## config.mk

```make
export PLATFORM = asap7
export DESIGN_NAME = rgb2ycc_flat
export DESIGN_NICKNAME = d
export VERILOG_FILES = /design/src/rtl/rgb2ycc_if.sv /design/src/rtl/rgb2ycc.sv /design/src/flat_wrapper.sv
export SDC_FILE = /design/constraint.sdc
export NUM_CORES = 1
export LEC_CHECK = 0
export ABC_CLOCK_PERIOD_IN_PS = 820
export BUFFER_PORTS_ARGS = -buffer_cell BUFx2_ASAP7_75t_R
export CAP_MARGIN = 0
export CORE_AREA = 3 3 26.4 26.6
export CORNER = BC
export CTS_BUF_LIST = BUFx8_ASAP7_75t_R
export CTS_CLUSTER_DIAMETER = 30
export DETAILED_ROUTE_END_ITERATION = 10
export DIE_AREA = 0 0 29.4 29.6
export PLACE_DENSITY = 0.59
export SLEW_MARGIN = 10
export SYNTH_ARGS = -nofsm -noshare
export SYNTH_HDL_FRONTEND = slang
export SYNTH_SLANG_ARGS = --single-unit
```

## constraint.sdc

```tcl
# times in ps, capacitances in fF
create_clock -name clk -period 820 [get_ports clk]
set_input_delay 0 -clock clk [delete_from_list [all_inputs] [get_ports clk]]
set_output_delay 0 -clock clk [all_outputs]
set_load 5 [all_outputs]
```

## src/rtl/rgb2ycc_if.sv

```systemverilog
// Pixel stream bundle for rgb2ycc: RGB input side and YCbCr output side.
// master drives pixels in; slave is the converter.
interface rgb2ycc_if #(parameter int COLORDEPTH = 8);
    logic [3*COLORDEPTH-1:0] rgb_i;
    logic                    dv_i;
    logic                    line_end_i;
    logic [1:0]              mode_i;
    logic [3*COLORDEPTH-1:0] ycc_o;
    logic                    dv_o;
    logic                    line_end_o;

    modport master (
        output rgb_i, dv_i, line_end_i, mode_i,
        input  ycc_o, dv_o, line_end_o
    );

    modport slave (
        input  rgb_i, dv_i, line_end_i, mode_i,
        output ycc_o, dv_o, line_end_o
    );
endinterface

```

## src/rtl/rgb2ycc.sv

```systemverilog
// RGB to YCbCr converter, 3-stage free-running pipeline (multiply, sum, clamp/format).
// Optional macro RGB2YCC_ROUND_EN selects round-half-up instead of floor truncation.
module rgb2ycc #(
    parameter int COLORDEPTH = 8
) (
    input logic       clk,
    input logic       rst,
    rgb2ycc_if.slave  bus
);
    localparam int CD = COLORDEPTH;
    localparam int W  = CD + 10;
    localparam logic [CD-1:0]       OFS   = {1'b1, {(CD-1){1'b0}}};
    localparam logic [CD-1:0]       MAXV  = {CD{1'b1}};
    localparam logic signed [W-1:0] OFS_W = {{(W-CD){1'b0}}, OFS};

`ifdef RGB2YCC_ROUND_EN
    localparam logic signed [W-1:0] RND     = W'(128);
    localparam logic [CD:0]         AVG_RND = {{CD{1'b0}}, 1'b1};
`else
    localparam logic signed [W-1:0] RND     = '0;
    localparam logic [CD:0]         AVG_RND = '0;
`endif

    typedef enum logic [1:0] {
        MODE_GRAY = 2'b00,
        MODE_444  = 2'b01,
        MODE_422  = 2'b10
    } mode_t;

    function automatic mode_t decode_mode(input logic [1:0] m);
        case (m)
            2'b00:   return MODE_GRAY;
            2'b10:   return MODE_422;
            default: return MODE_444;
        endcase
    endfunction

    function automatic logic signed [W-1:0] mul(input logic [CD-1:0] c, input logic signed [9:0] k);
        logic signed [W-1:0] a;
        logic signed [W-1:0] b;
        a = {{(W-CD){1'b0}}, c};
        b = {{(W-10){k[9]}}, k};
        return a * b;
    endfunction

    function automatic logic [CD-1:0] clamp(input logic signed [W-1:0] v);
        if (v[W-1])
            return '0;
        else if (|v[W-2:CD])
            return MAXV;
        else
            return v[CD-1:0];
    endfunction

    logic [CD-1:0] r;
    logic [CD-1:0] g;
    logic [CD-1:0] b;
    assign r = bus.rgb_i[3*CD-1:2*CD];
    assign g = bus.rgb_i[2*CD-1:CD];
    assign b = bus.rgb_i[CD-1:0];

    // Line tracking: mode and 4:2:2 phase are resolved per pixel at the input.
    mode_t mode_q;
    mode_t pix_mode;
    logic  phase_q;
    logic  pix_phase;
    logic  first_q;

    always_comb begin
        pix_mode  = first_q ? decode_mode(bus.mode_i) : mode_q;
        pix_phase = first_q ? 1'b0 : phase_q;
    end

    always_ff @(posedge clk or posedge rst) begin
        if (rst) begin
            mode_q  <= MODE_444;
            phase_q <= 1'b0;
            first_q <= 1'b1;
        end else if (bus.dv_i) begin
            mode_q  <= pix_mode;
            phase_q <= ~pix_phase;
            first_q <= bus.line_end_i;
        end
    end

    logic signed [W-1:0] prod [9];

    always_comb begin
        prod[0] = mul(r,  10'sd72);
        prod[1] = mul(g,  10'sd144);
        prod[2] = mul(b,  10'sd30);
        prod[3] = mul(r, -10'sd38);
        prod[4] = mul(g, -10'sd74);
        prod[5] = mul(b,  10'sd112);
        prod[6] = mul(r,  10'sd112);
        prod[7] = mul(g, -10'sd94);
        prod[8] = mul(b, -10'sd18);
    end

    logic                s1_dv;
    logic                s1_le;
    logic                s1_phase;
    mode_t               s1_mode;
    logic signed [W-1:0] p1 [9];

    always_ff @(posedge clk or posedge rst) begin
        if (rst) begin
            s1_dv    <= 1'b0;
            s1_le    <= 1'b0;
            s1_phase <= 1'b0;
            s1_mode  <= MODE_444;
            p1       <= '{default: '0};
        end else begin
            s1_dv    <= bus.dv_i;
            s1_le    <= bus.dv_i & bus.line_end_i;
            s1_phase <= pix_phase;
            s1_mode  <= pix_mode;
            p1       <= prod;
        end
    end

    logic signed [W-1:0] y_sum;
    logic signed [W-1:0] cb_sum;
    logic signed [W-1:0] cr_sum;

    always_comb begin
        y_sum  = p1[0] + p1[1] + p1[2] + RND;
        cb_sum = p1[3] + p1[4] + p1[5] + RND;
        cr_sum = p1[6] + p1[7] + p1[8] + RND;
    end

    logic                s2_dv;
    logic                s2_le;
    logic                s2_phase;
    mode_t               s2_mode;
    logic signed [W-1:0] y2;
    logic signed [W-1:0] cb2;
    logic signed [W-1:0] cr2;

    always_ff @(posedge clk or posedge rst) begin
        if (rst) begin
            s2_dv    <= 1'b0;
            s2_le    <= 1'b0;
            s2_phase <= 1'b0;
            s2_mode  <= MODE_444;
            y2       <= '0;
            cb2      <= '0;
            cr2      <= '0;
        end else begin
            s2_dv    <= s1_dv;
            s2_le    <= s1_le;
            s2_phase <= s1_phase;
            s2_mode  <= s1_mode;
            y2       <= y_sum >>> 8;
            cb2      <= (cb_sum >>> 8) + OFS_W;
            cr2      <= (cr_sum >>> 8) + OFS_W;
        end
    end

    logic [CD-1:0] y3;
    logic [CD-1:0] cb3;
    logic [CD-1:0] cr3;
    logic [CD-1:0] cr_store;
    logic [CD:0]   avg_sum;
    logic [CD-1:0] f1;
    logic [CD-1:0] f2;

    // In 4:2:2 the odd pixel carries the averaged Cr of the pair; F2 is unused.
    always_comb begin
        y3      = clamp(y2);
        cb3     = clamp(cb2);
        cr3     = clamp(cr2);
        avg_sum = {1'b0, cr_store} + {1'b0, cr3} + AVG_RND;
        f1      = OFS;
        f2      = OFS;
        case (s2_mode)
            MODE_444: begin
                f1 = cb3;
                f2 = cr3;
            end
            MODE_422: begin
                f1 = s2_phase ? avg_sum[CD:1] : cb3;
                f2 = '0;
            end
            default: begin
                f1 = OFS;
                f2 = OFS;
            end
        endcase
    end

    logic [3*CD-1:0] ycc_q;
    logic            dv_q;
    logic            le_q;

    always_ff @(posedge clk or posedge rst) begin
        if (rst) begin
            ycc_q    <= '0;
            dv_q     <= 1'b0;
            le_q     <= 1'b0;
            cr_store <= '0;
        end else begin
            dv_q <= s2_dv;
            le_q <= s2_le;
            if (s2_dv) begin
                ycc_q <= {y3, f1, f2};
                if (s2_mode == MODE_422 && !s2_phase)
                    cr_store <= cr3;
            end
        end
    end

    assign bus.ycc_o      = ycc_q;
    assign bus.dv_o       = dv_q;
    assign bus.line_end_o = le_q;

endmodule

```

## src/flat_wrapper.sv

```systemverilog
// flat-port wrapper written by rule: the top's interface ports become plain ports
module rgb2ycc_flat 
#(
    parameter int COLORDEPTH = 8
)
  (clk, rst, bus_rgb_i, bus_dv_i, bus_line_end_i, bus_mode_i, bus_ycc_o, bus_dv_o, bus_line_end_o);
  rgb2ycc_if #(.COLORDEPTH(COLORDEPTH)) bus_i ();
  input logic clk;
  input logic rst;
  input wire logic [$bits(bus_i.rgb_i)-1:0] bus_rgb_i;
  input wire logic [$bits(bus_i.dv_i)-1:0] bus_dv_i;
  input wire logic [$bits(bus_i.line_end_i)-1:0] bus_line_end_i;
  input wire logic [$bits(bus_i.mode_i)-1:0] bus_mode_i;
  output wire logic [$bits(bus_i.ycc_o)-1:0] bus_ycc_o;
  output wire logic [$bits(bus_i.dv_o)-1:0] bus_dv_o;
  output wire logic [$bits(bus_i.line_end_o)-1:0] bus_line_end_o;
  assign bus_i.rgb_i = bus_rgb_i;
  assign bus_i.dv_i = bus_dv_i;
  assign bus_i.line_end_i = bus_line_end_i;
  assign bus_i.mode_i = bus_mode_i;
  assign bus_ycc_o = bus_i.ycc_o;
  assign bus_dv_o = bus_i.dv_o;
  assign bus_line_end_o = bus_i.line_end_o;
  rgb2ycc #(.COLORDEPTH(COLORDEPTH)) u_core (.clk(clk), .rst(rst), .bus(bus_i));
endmodule
```

======== After elaboration in Yosys (flattened, before gate mapping) ========
Index checks and enable logic that the tools add are counted.
Widths: inputs -> output; s select.
cells by class
  equal/unequal tests ..................... 3
  bitwise logic cells ..................... 2
  reductions and logical operators ........ 7
  multiplexer cells ....................... 12
  multipliers ............................. 9
  add/subtract/negate cells ............... 9
operators with widths
  kind                   number
  $add 18x18->18         6
  $mux 8                 7
  $mul 8x4->12 const B   3
  $mul 9x7->16 const B   2
  $pmux 8 s2             2
  $reduce_or 9->1        3
  $add 10x9->11 const B  2
  $mul 8x3->11 const B   2
  $mul 9x6->15 const B   1
  $mul 9x5->14 const B   1
  $add 8x8->9            1
  $eq 2x2->1 const B     2
  $pmux 2 s2             1
  $eq 2x1->1 const B     1
  $logic_not 2->1        1
  $mux 2                 1
  $reduce_and 2->1       1
  $and 1x1->1            1
  $logic_and 1x1->1      1
  $logic_not 1->1        1
  $mux 1                 1
  $not 1->1              1
storage, ports and cells
  register bits after elaboration ......... 236
  output and inout bits ................... 26
  bits of input ports ..................... 30
  logic and storage cells ................. 69

======== Depth between registers and ports, before layout ========
Gate-level depths: netlist of run 1.
  depth in word-level cells ............... 6
  mapped depth ............................ 17
  mapped depth without buffers ............ 17

======== Worst setup path before layout of run 1 ========
No wires, ideal clock.
  kind .................................... input to register
  start ................................... in bus_rgb_i[11]
  end ..................................... reg u_core.p1[86] in the netlist's numbering
  cell stages on the path ................. 15
  slack ................................... 381.2 ps
  arrival ................................. 423.6 ps
  path buffers ............................ 2
  cell sequence ........................... BUFx2 > BUFx2 > XNOR2x2 > INVx1 > FAx1 > INVx1 > FAx1 > FAx1 > OR4x1 > AND3x1 > OA211x2 > OR4x1 > MAJx2 > OR2x2 > XNOR2x1
RTL lines
  item                  line                text
  start, declared       flat_wrapper.sv:10  input wire logic [$bits(bus_i.rgb_i)-1:0] bus_rgb_i;
  end signal, assigned  rgb2ycc.sv:118      p1 <= prod;
  end, declared         rgb2ycc.sv:104      logic signed [W-1:0] p1 [9];

==> results.yml, run 1 <==
routing:
  dr_wl_m3_um: 1824
  wl_m4_um: 235
  drtAntennaViolNets: 0
  avgRoutedWirePerCell_um: 1.950
  drtPass1Iterations: 4
  routed_wl_um: 3441
  avgViaCountPerCell: 6.410
  drc: 0
  drtIter0Drc: 246
  m2_length_um: 1313
  num_vias: 11313
sta:
  rsz0062_at_grt: "no"
  max_freq_mhz: 2248
  fin_hold_ws_ps: 3.131
  slew_headroom: 0.3842
  period_minus_slack_ps: 444.9
  finalSetupViolCount: 0
  tightest_slew_ps: 197.1
  setup_tns_ps: 0
  drv_slew: 0
  fin_crit_sh: 0.5425
  clock-skew-final_ps: 4.322
  hold_viol_final: 0
setup_path:
  r2r_end: "u_core.y2[8]"
  cp_max_fo: 25
  crit_required_ps: 854
  critPathArrivalTime_ps: 479
  worst_r2r_path_depth: 17
  r2r-start: "u_core.p1[20]"
  worstSetupStartpointType: "input port"
  reg2reg_slack_ps: 428
  endpoint_kind: "flip-flop"
  crit_type: "in -> reg"
global_routing:
  grt_pass1_wl_um: 5497
  grt_max_degree: 70
  grt_overflow: 0
  grt.total_usage: 0.04861
  grt_pass1_vias: 10702
floorplanning:
  placementRows: 86
  ioPinCount: 56
  fp.dieW_um: 29.40
  core_area_um2: 541.7
  die_h_um: 29.60
  start_util: 0.3498
  dieArea_um2: 870.2
clocking:
  cts_setup_buffers: 0
  clkLatencyLatePin_ps: 51
  numCtsBuffers: 17
  cts_buffer_depth: 2
  tritoncts: "done"
  ctsHtreeMaxLevel: 4
  clk_transition_reported_paths_ps: 15
  cts.sinks: 179
  clockRootBuffer: "BUFx8"
yosys:
  yosysWarnings: 1
  avgSynthCellArea_um2: 0.1452
  ys_seq_area_frac: 0.3581
  syn_inst: 1305
  ys_ff_latch: 179
  synth_area_um2: 189.5
  synth_cell_types: 39
cells_and_area:
  final_area_um2: 212.5
  antenna_cells: 0
  drive_gt1_frac: 0.3540
  final_nets: 1720
  area_delta_synth_final_pct: 12.13
worst_hold_path:
  hold_depth: 5
  hold_class: "in -> reg"
  hold_end: "u_core.p1[49]"
  min_from: "bus_rgb_i[22]"
placement:
  place_area_um2: 203.0
  dpl.hpwl_um: 2761
  gp_congestion: 0.5374
  portBuffers: 55
job:
  cap_violations: 0
status:
  status: "finished, final reports clean"
power:
  ir_drop_mv: 3.766
  power.density_mw_per_mm2: 10680
  leakagePower_nw: 120.9
through the flow:
step	power [W]	setup WS, ps	std cells	util
after floorplan	0.001906	352.6	1483	-
after global placement	0.002036	334.0	1665	0.3747
after detailed placement	0.002048	325.1	1665	0.3747
after CTS	0.002287	377.2	1765	0.3923
after global routing	0.002360	357.1	1765	0.3923
final	0.002269	375.1	1765	0.3923
synthesized netlist by cell type (all sizes together):
| library cell | number | area share |
|---|---|---|
| INV | 265 | 0.061 |
| DFFASRHQN | 179 | 0.36 |
| XNOR2 | 125 | 0.11 |
| FA | 109 | 0.12 |
| XOR2 | 73 | 0.062 |
| MAJ | 68 | 0.047 |
| AO21 | 64 | 0.030 |
| AND2 | 57 | 0.026 |
| AND3 | 55 | 0.025 |
| NAND2 | 50 | 0.023 |
| BUF | 47 | 0.019 |
| OA21 | 34 | 0.018 |
| AOI21 | 25 | 0.015 |
| OA211 | 23 | 0.014 |
| NOR2 | 20 | 0.0092 |
| OR2 | 19 | 0.0088 |
| OR3 | 16 | 0.0074 |
| AO22 | 13 | 0.0090 |
| AO32 | 11 | 0.0068 |
| OAI21 | 11 | 0.0068 |
| OR4 | 8 | 0.0043 |
| AND4 | 6 | 0.0032 |
| AO221 | 5 | 0.0038 |
| AOI211 | 5 | 0.0046 |
| OA22 | 3 | 0.0023 |
| OAI22 | 3 | 0.0023 |
| NAND3 | 2 | 0.0017 |
| OR5 | 2 | 0.0012 |
| AO211 | 1 | 0.0012 |
| AO33 | 1 | 0.00077 |
| AOI221 | 1 | 0.0011 |
| OA222 | 1 | 0.00092 |
| OA31 | 1 | 0.0012 |
| OA33 | 1 | 0.00077 |
| TIEHI | 1 | 0.00023 |
logic make-up after synthesis:
| family | count (synthesis) | synth area share |
|---|---|---|
| compound gates | 203 | 0.1190 |
| flops | 179 | 0.3581 |
| simple gates | 235 | 0.1106 |
| xor+xnor | 198 | 0.1677 |
| other cells | 1 | 0.0002308 |
| buf+inv | 312 | 0.07994 |
| fa+ha+maj | 177 | 0.1645 |
worst max-delay path, stage by stage:
cell and delay, ps:
BUFx2 10, BUFx2 40, XOR2x2 41, INVx1 15, FAx1 36, INVx1 14, FAx1 50, INVx1 12
FAx1 71, AND2x2 33, OR4x1 27, AND3x1 16, OA211x2 28, OR4x1 31, MAJx2 23, OR2x2 17
XNOR2x1 8
flip-flops by register name, summed over array words and instances (netlist names), 2 cells and up:
signal	count
u_core.cb2	11
u_core.s1_mode	2
u_core.y2	9
u_core.cr2	11
u_core.mode_q	2
u_core.bus.ycc_o	24
u_core.cr_store	8
u_core.p1	100
u_core.s2_mode	2
final cells by class:
class | count | area [um^2]
Tie cell | 179 | 7.829
Clock inverter | 12 | 1.181
Timing Repair Buffer | 126 | 9.215
Inverter | 265 | 11.62
Multi-Input combinational cell | 813 | 106.4
Tap cell | 172 | 5.016
Clock buffer | 19 | 3.324
Sequential cell | 179 | 67.86
Fill cell | 2624 | 329.2
timing repair:
action,4_1_cts,5_1_grt
hold buffers,69,0
hold endpoints to repair,91,0
resized for setup,0,0
where the power goes:
| group | switching, W | internal, W | leakage (nW) |
|---|---|---|---|
| Sequential | 0.0000539 | 0.000482 | 21.2 |
| Combinational | 0.000682 | 0.000817 | 96.1 |
| Clock | 0.000121 | 0.000113 | 3.59 |
| Total | 0.000857 | 0.00141 | 121 |
cells in the final DEF, fill, tap and decap left out, types with 2 or more instances in the layout:
| cell | n |
|---|---|
| BUFx2 | 124 |
| INVx3 | 6 |
| AND4x1 | 6 |
| INVx2 | 2 |
| NAND3x1 | 2 |
| TIEHIx1 | 179 |
| OAI21x1 | 11 |
| AOI211x1 | 5 |
| XOR2x2 | 73 |
| OA22x2 | 3 |
| INVx5 | 2 |
| BUFx8 | 19 |
| BUFx3 | 2 |
| AO22x1 | 13 |
| NAND2x1 | 50 |
| INVx1 | 264 |
| AO21x1 | 64 |
| OAI22x1 | 3 |
| DFFASRHQNx1 | 179 |
| OR3x1 | 16 |
| NOR2x1 | 20 |
| OR4x1 | 8 |
| AO221x1 | 5 |
| OA211x2 | 23 |
| XNOR2x2 | 124 |
| AOI21x1 | 25 |
| FAx1 | 109 |
| AO32x1 | 11 |
| INVx4 | 2 |
| OR2x2 | 19 |
| OA21x2 | 34 |
| MAJx2 | 68 |
| AND2x2 | 57 |
| AND3x1 | 55 |
| OR5x1 | 2 |
routing by layer:
metal	track usage	vias up
M6	0	0
M1	-	4237
M5	0.009995	2
M7	0	-
M2	0.1084	6637
M3	0.1044	402
M4	0.01148	35
worst max path at each step:
stage | startpoint | to
after floorplan | rst | u_core.first_q
after global placement | bus_rgb_i[12] | u_core.p1[86]
after detailed placement | bus_rgb_i[12] | u_core.p1[86]
after CTS | bus_rgb_i[10] | u_core.p1[86]
after global routing | bus_rgb_i[10] | u_core.p1[86]
final | bus_rgb_i[10] | u_core.p1[86]
(Power assumes the default switching activity.)
==> run 2, diff against run 1 <==
--- a/config.mk
+++ b/config.mk
@@ -5,15 +5,16 @@
 export SDC_FILE = /design/constraint.sdc
 export NUM_CORES = 1
 export LEC_CHECK = 0
-export ABC_CLOCK_PERIOD_IN_PS = 820
+export ABC_AREA = 1
+export ABC_CLOCK_PERIOD_IN_PS = 450
 export BUFFER_PORTS_ARGS = -buffer_cell BUFx2_ASAP7_75t_R
 export CAP_MARGIN = 0
-export CORE_AREA = 3 3 26.4 26.6
+export CORE_AREA = 3 3 26.6 26.8
 export CORNER = BC
 export CTS_BUF_LIST = BUFx8_ASAP7_75t_R
 export CTS_CLUSTER_DIAMETER = 30
 export DETAILED_ROUTE_END_ITERATION = 10
-export DIE_AREA = 0 0 29.4 29.6
+export DIE_AREA = 0 0 29.6 29.8
 export PLACE_DENSITY = 0.59
 export SLEW_MARGIN = 10
 export SYNTH_ARGS = -nofsm -noshare
==> constraint.sdc (replaced) <==
# times in ps, capacitances in fF
create_clock -name clk -period 450 [get_ports clk]
set_input_delay 0 -clock clk [delete_from_list [all_inputs] [get_ports clk]]
set_output_delay 0 -clock clk [all_outputs]
set_load 5 [all_outputs]
==> run 2 against run 1 <==
  * The flow now finishes with violations (hold timing)
  * Routed wire length rose by 1.2%
  * Synthesized cell count rose by 6.2%
  * Count of clock-buffer cells in the layout fell by 2
  * Critical path depth rose by 2
  * Critical endpoint is now u_core.p1[85]
  * Largest cell class unchanged
==> results.yml, run 2 <==
floorplanning:
  ioPinCount: 56
  start_util: 0.3493
  die_h_um: 29.80
  core_area_um2: 553.0
  fp.dieW_um: 29.60
  placementRows: 87
  dieArea_um2: 882.1
routing:
  avgRoutedWirePerCell_um: 1.856
  drtIter0Drc: 279
  routed_wl_um: 3481
  drtAntennaViolNets: 0
  num_vias: 11481
  drc: 0
  avgViaCountPerCell: 6.120
  drtPass1Iterations: 4
sta:
  slew_headroom: 0.2432
  fin_hold_ws_ps: -8.484
  period_minus_slack_ps: 376.2
  rsz0062_at_grt: "no"
  fin_crit_sh: 0.8360
  clock-skew-final_ps: 4.690
  setup_tns_ps: 0
  finalSetupViolCount: 0
  hold_viol_final: 3
  tightest_slew_ps: 242.2
  drv_slew: 0
  max_freq_mhz: 2658
  fin_ws_ps: 73.81
yosys:
  synth_cell_types: 41
  ys_top_cells_by_area: "DFFASRHQNx1 (35%), FAx1 (12%), XOR2x2 (11%), INVx1 (7.0%), AO21x1 (4.2%)"
  synth_top_area_frac: 0.3513
  avgSynthCellArea_um2: 0.1394
  synthFlopType: "DFFASRHQNx1"
  synthMostInstantiatedCell: "INVx1"
  synth_common_cells: "INVx1 (310), DFFASRHQNx1 (179), XOR2x2 (138)"
  ys_ff_latch: 179
  synth-async-reset-ratio: 1.000
  synth_largest_area_cell: "DFFASRHQNx1"
  syn_inst: 1386
  yosysWarnings: 1
  ys_seq_area_frac: 0.3513
  synth_area_um2: 193.2
setup_path:
  worstSetupStartpointType: "input port"
  crit_required_ps: 486
  worst_r2r_path_depth: 12
  critical-path-max-stage-delay_ps: 56
  crit_slowest_cell: "FAx1"
  critPathArrivalTime_ps: 412
  path_cells: "BUFx2, BUFx2, BUFx2, BUFx2, INVx2, NAND2x1, NAND2x2, FAx1, INVx1, FAx1, FAx1, NOR2x1, INVx1, NAND2x1, OA21x2, AO21x1, AO221x1, OAI21x1, XOR2x2"
  crit_type: "in -> reg"
  cp_max_fo: 12
  endpoint_kind: "flip-flop"
  crit_path_frequent_cell: "BUFx2"
cells_and_area:
  largest_reg_flops: 100
  drive_gt1_frac: 0.2855
  area_delta_synth_final_pct: 13.44
  layout_commonest_cell: "INVx1"
  fin_cells: 1876
  final_nets: 1828
  final_util: 0.3962
  antenna_cells: 0
  final_cell_mix: "INVx1 (309), DFFASRHQNx1 (179), TIEHIx1 (179)"
  regMostFlops: "u_core.p1"
placement:
  gp_congestion: 0.5397
  dp_slack_ps: 55.84
  placed_cells: 1766
  portBuffers: 55
  dpl.hpwl_um: 2907
clocking:
  tritoncts: "done"
  numCtsBuffers: 17
  clk_transition_reported_paths_ps: 17
  cts_buffer_depth: 2
  clkLatencyLatePin_ps: 52
  hold_buffers: 77
  cts_setup_buffers: 0
  ctsHtreeMaxLevel: 4
  cts.sinks: 179
  clockRootBuffer: "BUFx8"
  cts.repair.resized: 0
worst_hold_path:
  hold_class: "in -> async"
global_routing:
  grt_pass1_vias: 10957
  grt_use_m2: 0.1158
  grt_overflow: 0
  grt-busiest-layer: "M2"
  m3_usage: 0.09999
  grt.total_usage: 0.04923
  use_m4: 0.01211
  grt_pass1_wl_um: 5630
  grt_max_degree: 90
power:
  power.density_mw_per_mm2: 20470
  ir_drop_mv: 7.793
  leakagePower_nw: 118.5
status:
  violations: "hold timing"
  status: "finished with violations"
job:
  cap_violations: 0
-- run 2: stage by stage --
step	area, um^2	power (W)
after floorplan	201.0	0.003772
after global placement	207.7	0.004039
after detailed placement	207.7	0.004062
after CTS	219.0	0.004516
after global routing	219.1	0.004680
final	219.1	0.004485
-- run 2: final timing paths --
| check | start | end | slack [ps] |
|---|---|---|---|
| max in group asynchronous | rst | u_core.p1[96] | 297 |
| min in group clk | bus_rgb_i[20] | u_core.p1[152] | 5 |
| setup / recovery | bus_rgb_i[11] | u_core.p1[85] | 74 |
| hold / removal | rst | u_core.p1[11] | -8 |
| hold reg to reg | u_core.s2_le | u_core.bus.line_end_o | 31 |
| setup reg to reg | u_core.p1[21] | u_core.y2[8] | 123 |
-- run 2: logic make-up (layout without fill, tap and decap cells) --
group / count (synthesis) / in the layout / synth area share
buffers and inverters: 352 / 490 / 0.08756
and+or+nand+nor: 298 / 298 / 0.1424
AOI/OAI and AO/OA: 255 / 255 / 0.1451
xor gates and xnor gates: 181 / 181 / 0.1507
DFF: 179 / 179 / 0.3513
adders and majority gates: 120 / 120 / 0.1227
other: 1 / 179 / 0.0002264
-- run 2: final cells by class --
cell class | count | area (um^2)
Clock buffer | 17 | 2.974
Clock inverter | 15 | 2.712
Fill cell | 2678 | 333.9
Inverter | 321 | 14.27
Multi-Input combinational cell | 854 | 108.3
Sequential cell | 179 | 67.86
Tap cell | 174 | 5.074
Tie cell | 179 | 7.829
Timing Repair Buffer | 137 | 10.05
-- run 2: report_power, final --
group          leakage, nW  switching (W)  total [W]  internal [W]
registers             21.1       0.000103    0.00101      0.000905
clock network         3.75       0.000247   0.000442      0.000196
logic                 93.7        0.00153    0.00304       0.00150
total                  119        0.00188    0.00448       0.00260
-- run 2: worst max-delay path: cells and delay by family --
family,cells,cell delay [ps]
adder cells (fa/ha/maj),3,147
buffers and inverters,7,107
AO/OA/AOI/OAI,4,69
AND/OR/NAND/NOR,4,59
XOR/XNOR,1,25
-- run 2: per-layer routing --
metal	wire, um	share of wire
M3	1784	0.51
M2	1404	0.40
M7	0	0
M6	0	0
M4	226	0.065
M5	64	0.018
==> run 3, diff against run 2 <==
--- a/config.mk
+++ b/config.mk
@@ -6,7 +6,7 @@
 export NUM_CORES = 1
 export LEC_CHECK = 0
 export ABC_AREA = 1
-export ABC_CLOCK_PERIOD_IN_PS = 450
+export ABC_CLOCK_PERIOD_IN_PS = 360
 export BUFFER_PORTS_ARGS = -buffer_cell BUFx2_ASAP7_75t_R
 export CAP_MARGIN = 0
 export CORE_AREA = 3 3 26.6 26.8
==> constraint.sdc (replaced) <==
# times in ps, capacitances in fF
create_clock -name clk -period 360 [get_ports clk]
set_input_delay 0 -clock clk [delete_from_list [all_inputs] [get_ports clk]]
set_output_delay 0 -clock clk [all_outputs]
set_load 5 [all_outputs]
==> run 3 against run 2 <==
  * The flow now finishes without violations
  * Clock power rose by 26%
  * Non-clock buffer count is 24 higher
  * Power increased by 26%
  * Worst setup slack got worse by 48 ps
  * Die area is the same
  * Register-to-register slack got worse by 87 ps
  * Via count rose by 1.0%
  * Count of clock-buffer cells in the layout grew 1
  * Utilization grew 0.38 points
  * Critical path depth decreased by 3
==> results.yml, run 3 (synthesis gave the netlist of run 2 again) <==
status:
  status: "finished, final reports clean"
clocking:
  hold_buffers: 66
  cts_buffer_depth: 2
  clk_transition_reported_paths_ps: 15
  ctsHtreeMaxLevel: 4
  numCtsBuffers: 17
  cts.repair.resized: 0
  cts_setup_buffers: 0
  clockRootBuffer: "BUFx8"
  clkLatencyLatePin_ps: 52
  tritoncts: "done"
  cts.sinks: 179
floorplanning:
  dieArea_um2: 882.1
  placementRows: 87
  ioPinCount: 56
  die_h_um: 29.80
  start_util: 0.3493
  fp.dieW_um: 29.60
  core_area_um2: 553.0
setup_path:
  r2r-start: "u_core.p1[21]"
  reg2reg_slack_ps: 36
  crit_type: "in -> reg"
  critPathArrivalTime_ps: 370
  cp_max_fo: 7
  cp-endpoint: "u_core.p1[12]"
  worstSetupStartpointType: "input port"
  r2r_end: "u_core.y2[8]"
  crit_start: "bus_rgb_i[3]"
  endpoint_kind: "flip-flop"
  crit_required_ps: 396
  worst_r2r_path_depth: 12
routing:
  drtPass1Iterations: 4
  avgViaCountPerCell: 6.105
  drtIter0Drc: 258
  avgRoutedWirePerCell_um: 1.826
  num_vias: 11600
  routed_wl_um: 3470
  drc: 0
  drtAntennaViolNets: 0
global_routing:
  grt_max_degree: 83
  grt_pass1_vias: 11105
  grt_pass1_wl_um: 5697
  grt_overflow: 0
  grt.total_usage: 0.04955
sta:
  drv_slew: 0
  fin_crit_sh: 0.9285
  clock-skew-final_ps: 5.029
  rsz0062_at_grt: "no"
  slew_headroom: 0.2463
  hold_viol_final: 0
  period_minus_slack_ps: 334.3
  max_freq_mhz: 2992
  finalSetupViolCount: 0
  tightest_slew_ps: 241.2
job:
  cap_violations: 0
cells_and_area:
  area_delta_synth_final_pct: 14.52
  final_util: 0.4000
  antenna_cells: 0
  final_area_um2: 221.2
  regMostFlops: "u_core.p1"
  largest_reg_flops: 100
  final_nets: 1852
  drive_gt1_frac: 0.2949
  final_cell_mix: "INVx1 (310), DFFASRHQNx1 (179), TIEHIx1 (179)"
  layout_commonest_cell: "INVx1"
power:
  ir_drop_mv: 10.64
  power.density_mw_per_mm2: 25520
  leakagePower_nw: 120.6
placement:
  place_area_um2: 211.0
  portBuffers: 55
  dpl.hpwl_um: 2955
  gp_congestion: 0.5474
worst_hold_path:
  min_from: "bus_rgb_i[0]"
  hold_class: "in -> reg"
## run 3: worst min path at each step
stage	slack, ps	cells after the start	endpoint
2_1_floorplan	-10	0	u_core.p1[149]
3_3_place_gp	11	1	u_core.s1_dv
3_5_place_dp	11	1	u_core.s1_dv
4_1_cts	0.1	4	u_core.p1[1]
5_1_grt	3	4	u_core.p1[1]
6_report	4	4	u_core.p1[1]
## run 3: per-layer routing
layer	part of all wire	global-route usage	routed length, um
M4	0.061	0.01067	213
M7	0	0	0
M6	0	0	0
M5	0.017	0.01008	60
M2	0.39	0.1153	1369
M3	0.53	0.1036	1826
## run 3: critical path: stages
cell and delay, ps:
BUFx2 11, BUFx2 13, BUFx2 13, BUFx3 19, XOR2x2 29, FAx1 48
FAx1 56, INVx1 14, FAx1 33, AOI21x1 13, AO221x1 23, AO21x1 17
MAJx2 22, FAx1 17, INVx1 13, XOR2x2 26
## run 3: final cells by class
type                            count  area (um^2)
Fill cell                        2699        331.8
Inverter                          321        14.27
Tie cell                          179        7.829
Clock inverter                     14        2.245
Sequential cell                   179        67.86
Timing Repair Buffer              161        12.44
Multi-Input combinational cell    854        108.3
Tap cell                          174        5.074
Clock buffer                       18        3.149
## run 3: power by group
| part | switching, W | internal (W) | total [W] | leakage, nW |
|---|---|---|---|---|
| combinational | 0.00193 | 0.00190 | 0.00383 | 95.7 |
| clock | 0.000302 | 0.000256 | 0.000558 | 3.85 |
| sequential | 0.000130 | 0.00113 | 0.00126 | 21.1 |
| total | 0.00236 | 0.00328 | 0.00565 | 121 |
## run 3: metrics by stage
| stage | power [W] | cells | setup WS (ps) | hold WS [ps] | setup TNS [ps] |
|---|---|---|---|---|---|
| 2_1_floorplan | 0.004715 | 1564 | 0.1416 | -9.972 | 0 |
| 3_3_place_gp | 0.005081 | 1802 | -3.246 | 10.67 | -3.246 |
| 3_5_place_dp | 0.005114 | 1802 | -6.765 | 10.98 | -9.120 |
| 4_1_cts | 0.005684 | 1900 | 26.10 | 0.1050 | 0 |
| 5_1_grt | 0.005886 | 1900 | 11.15 | 2.958 | 0 |
| 6_report | 0.005646 | 1900 | 25.75 | 3.699 | 0 |
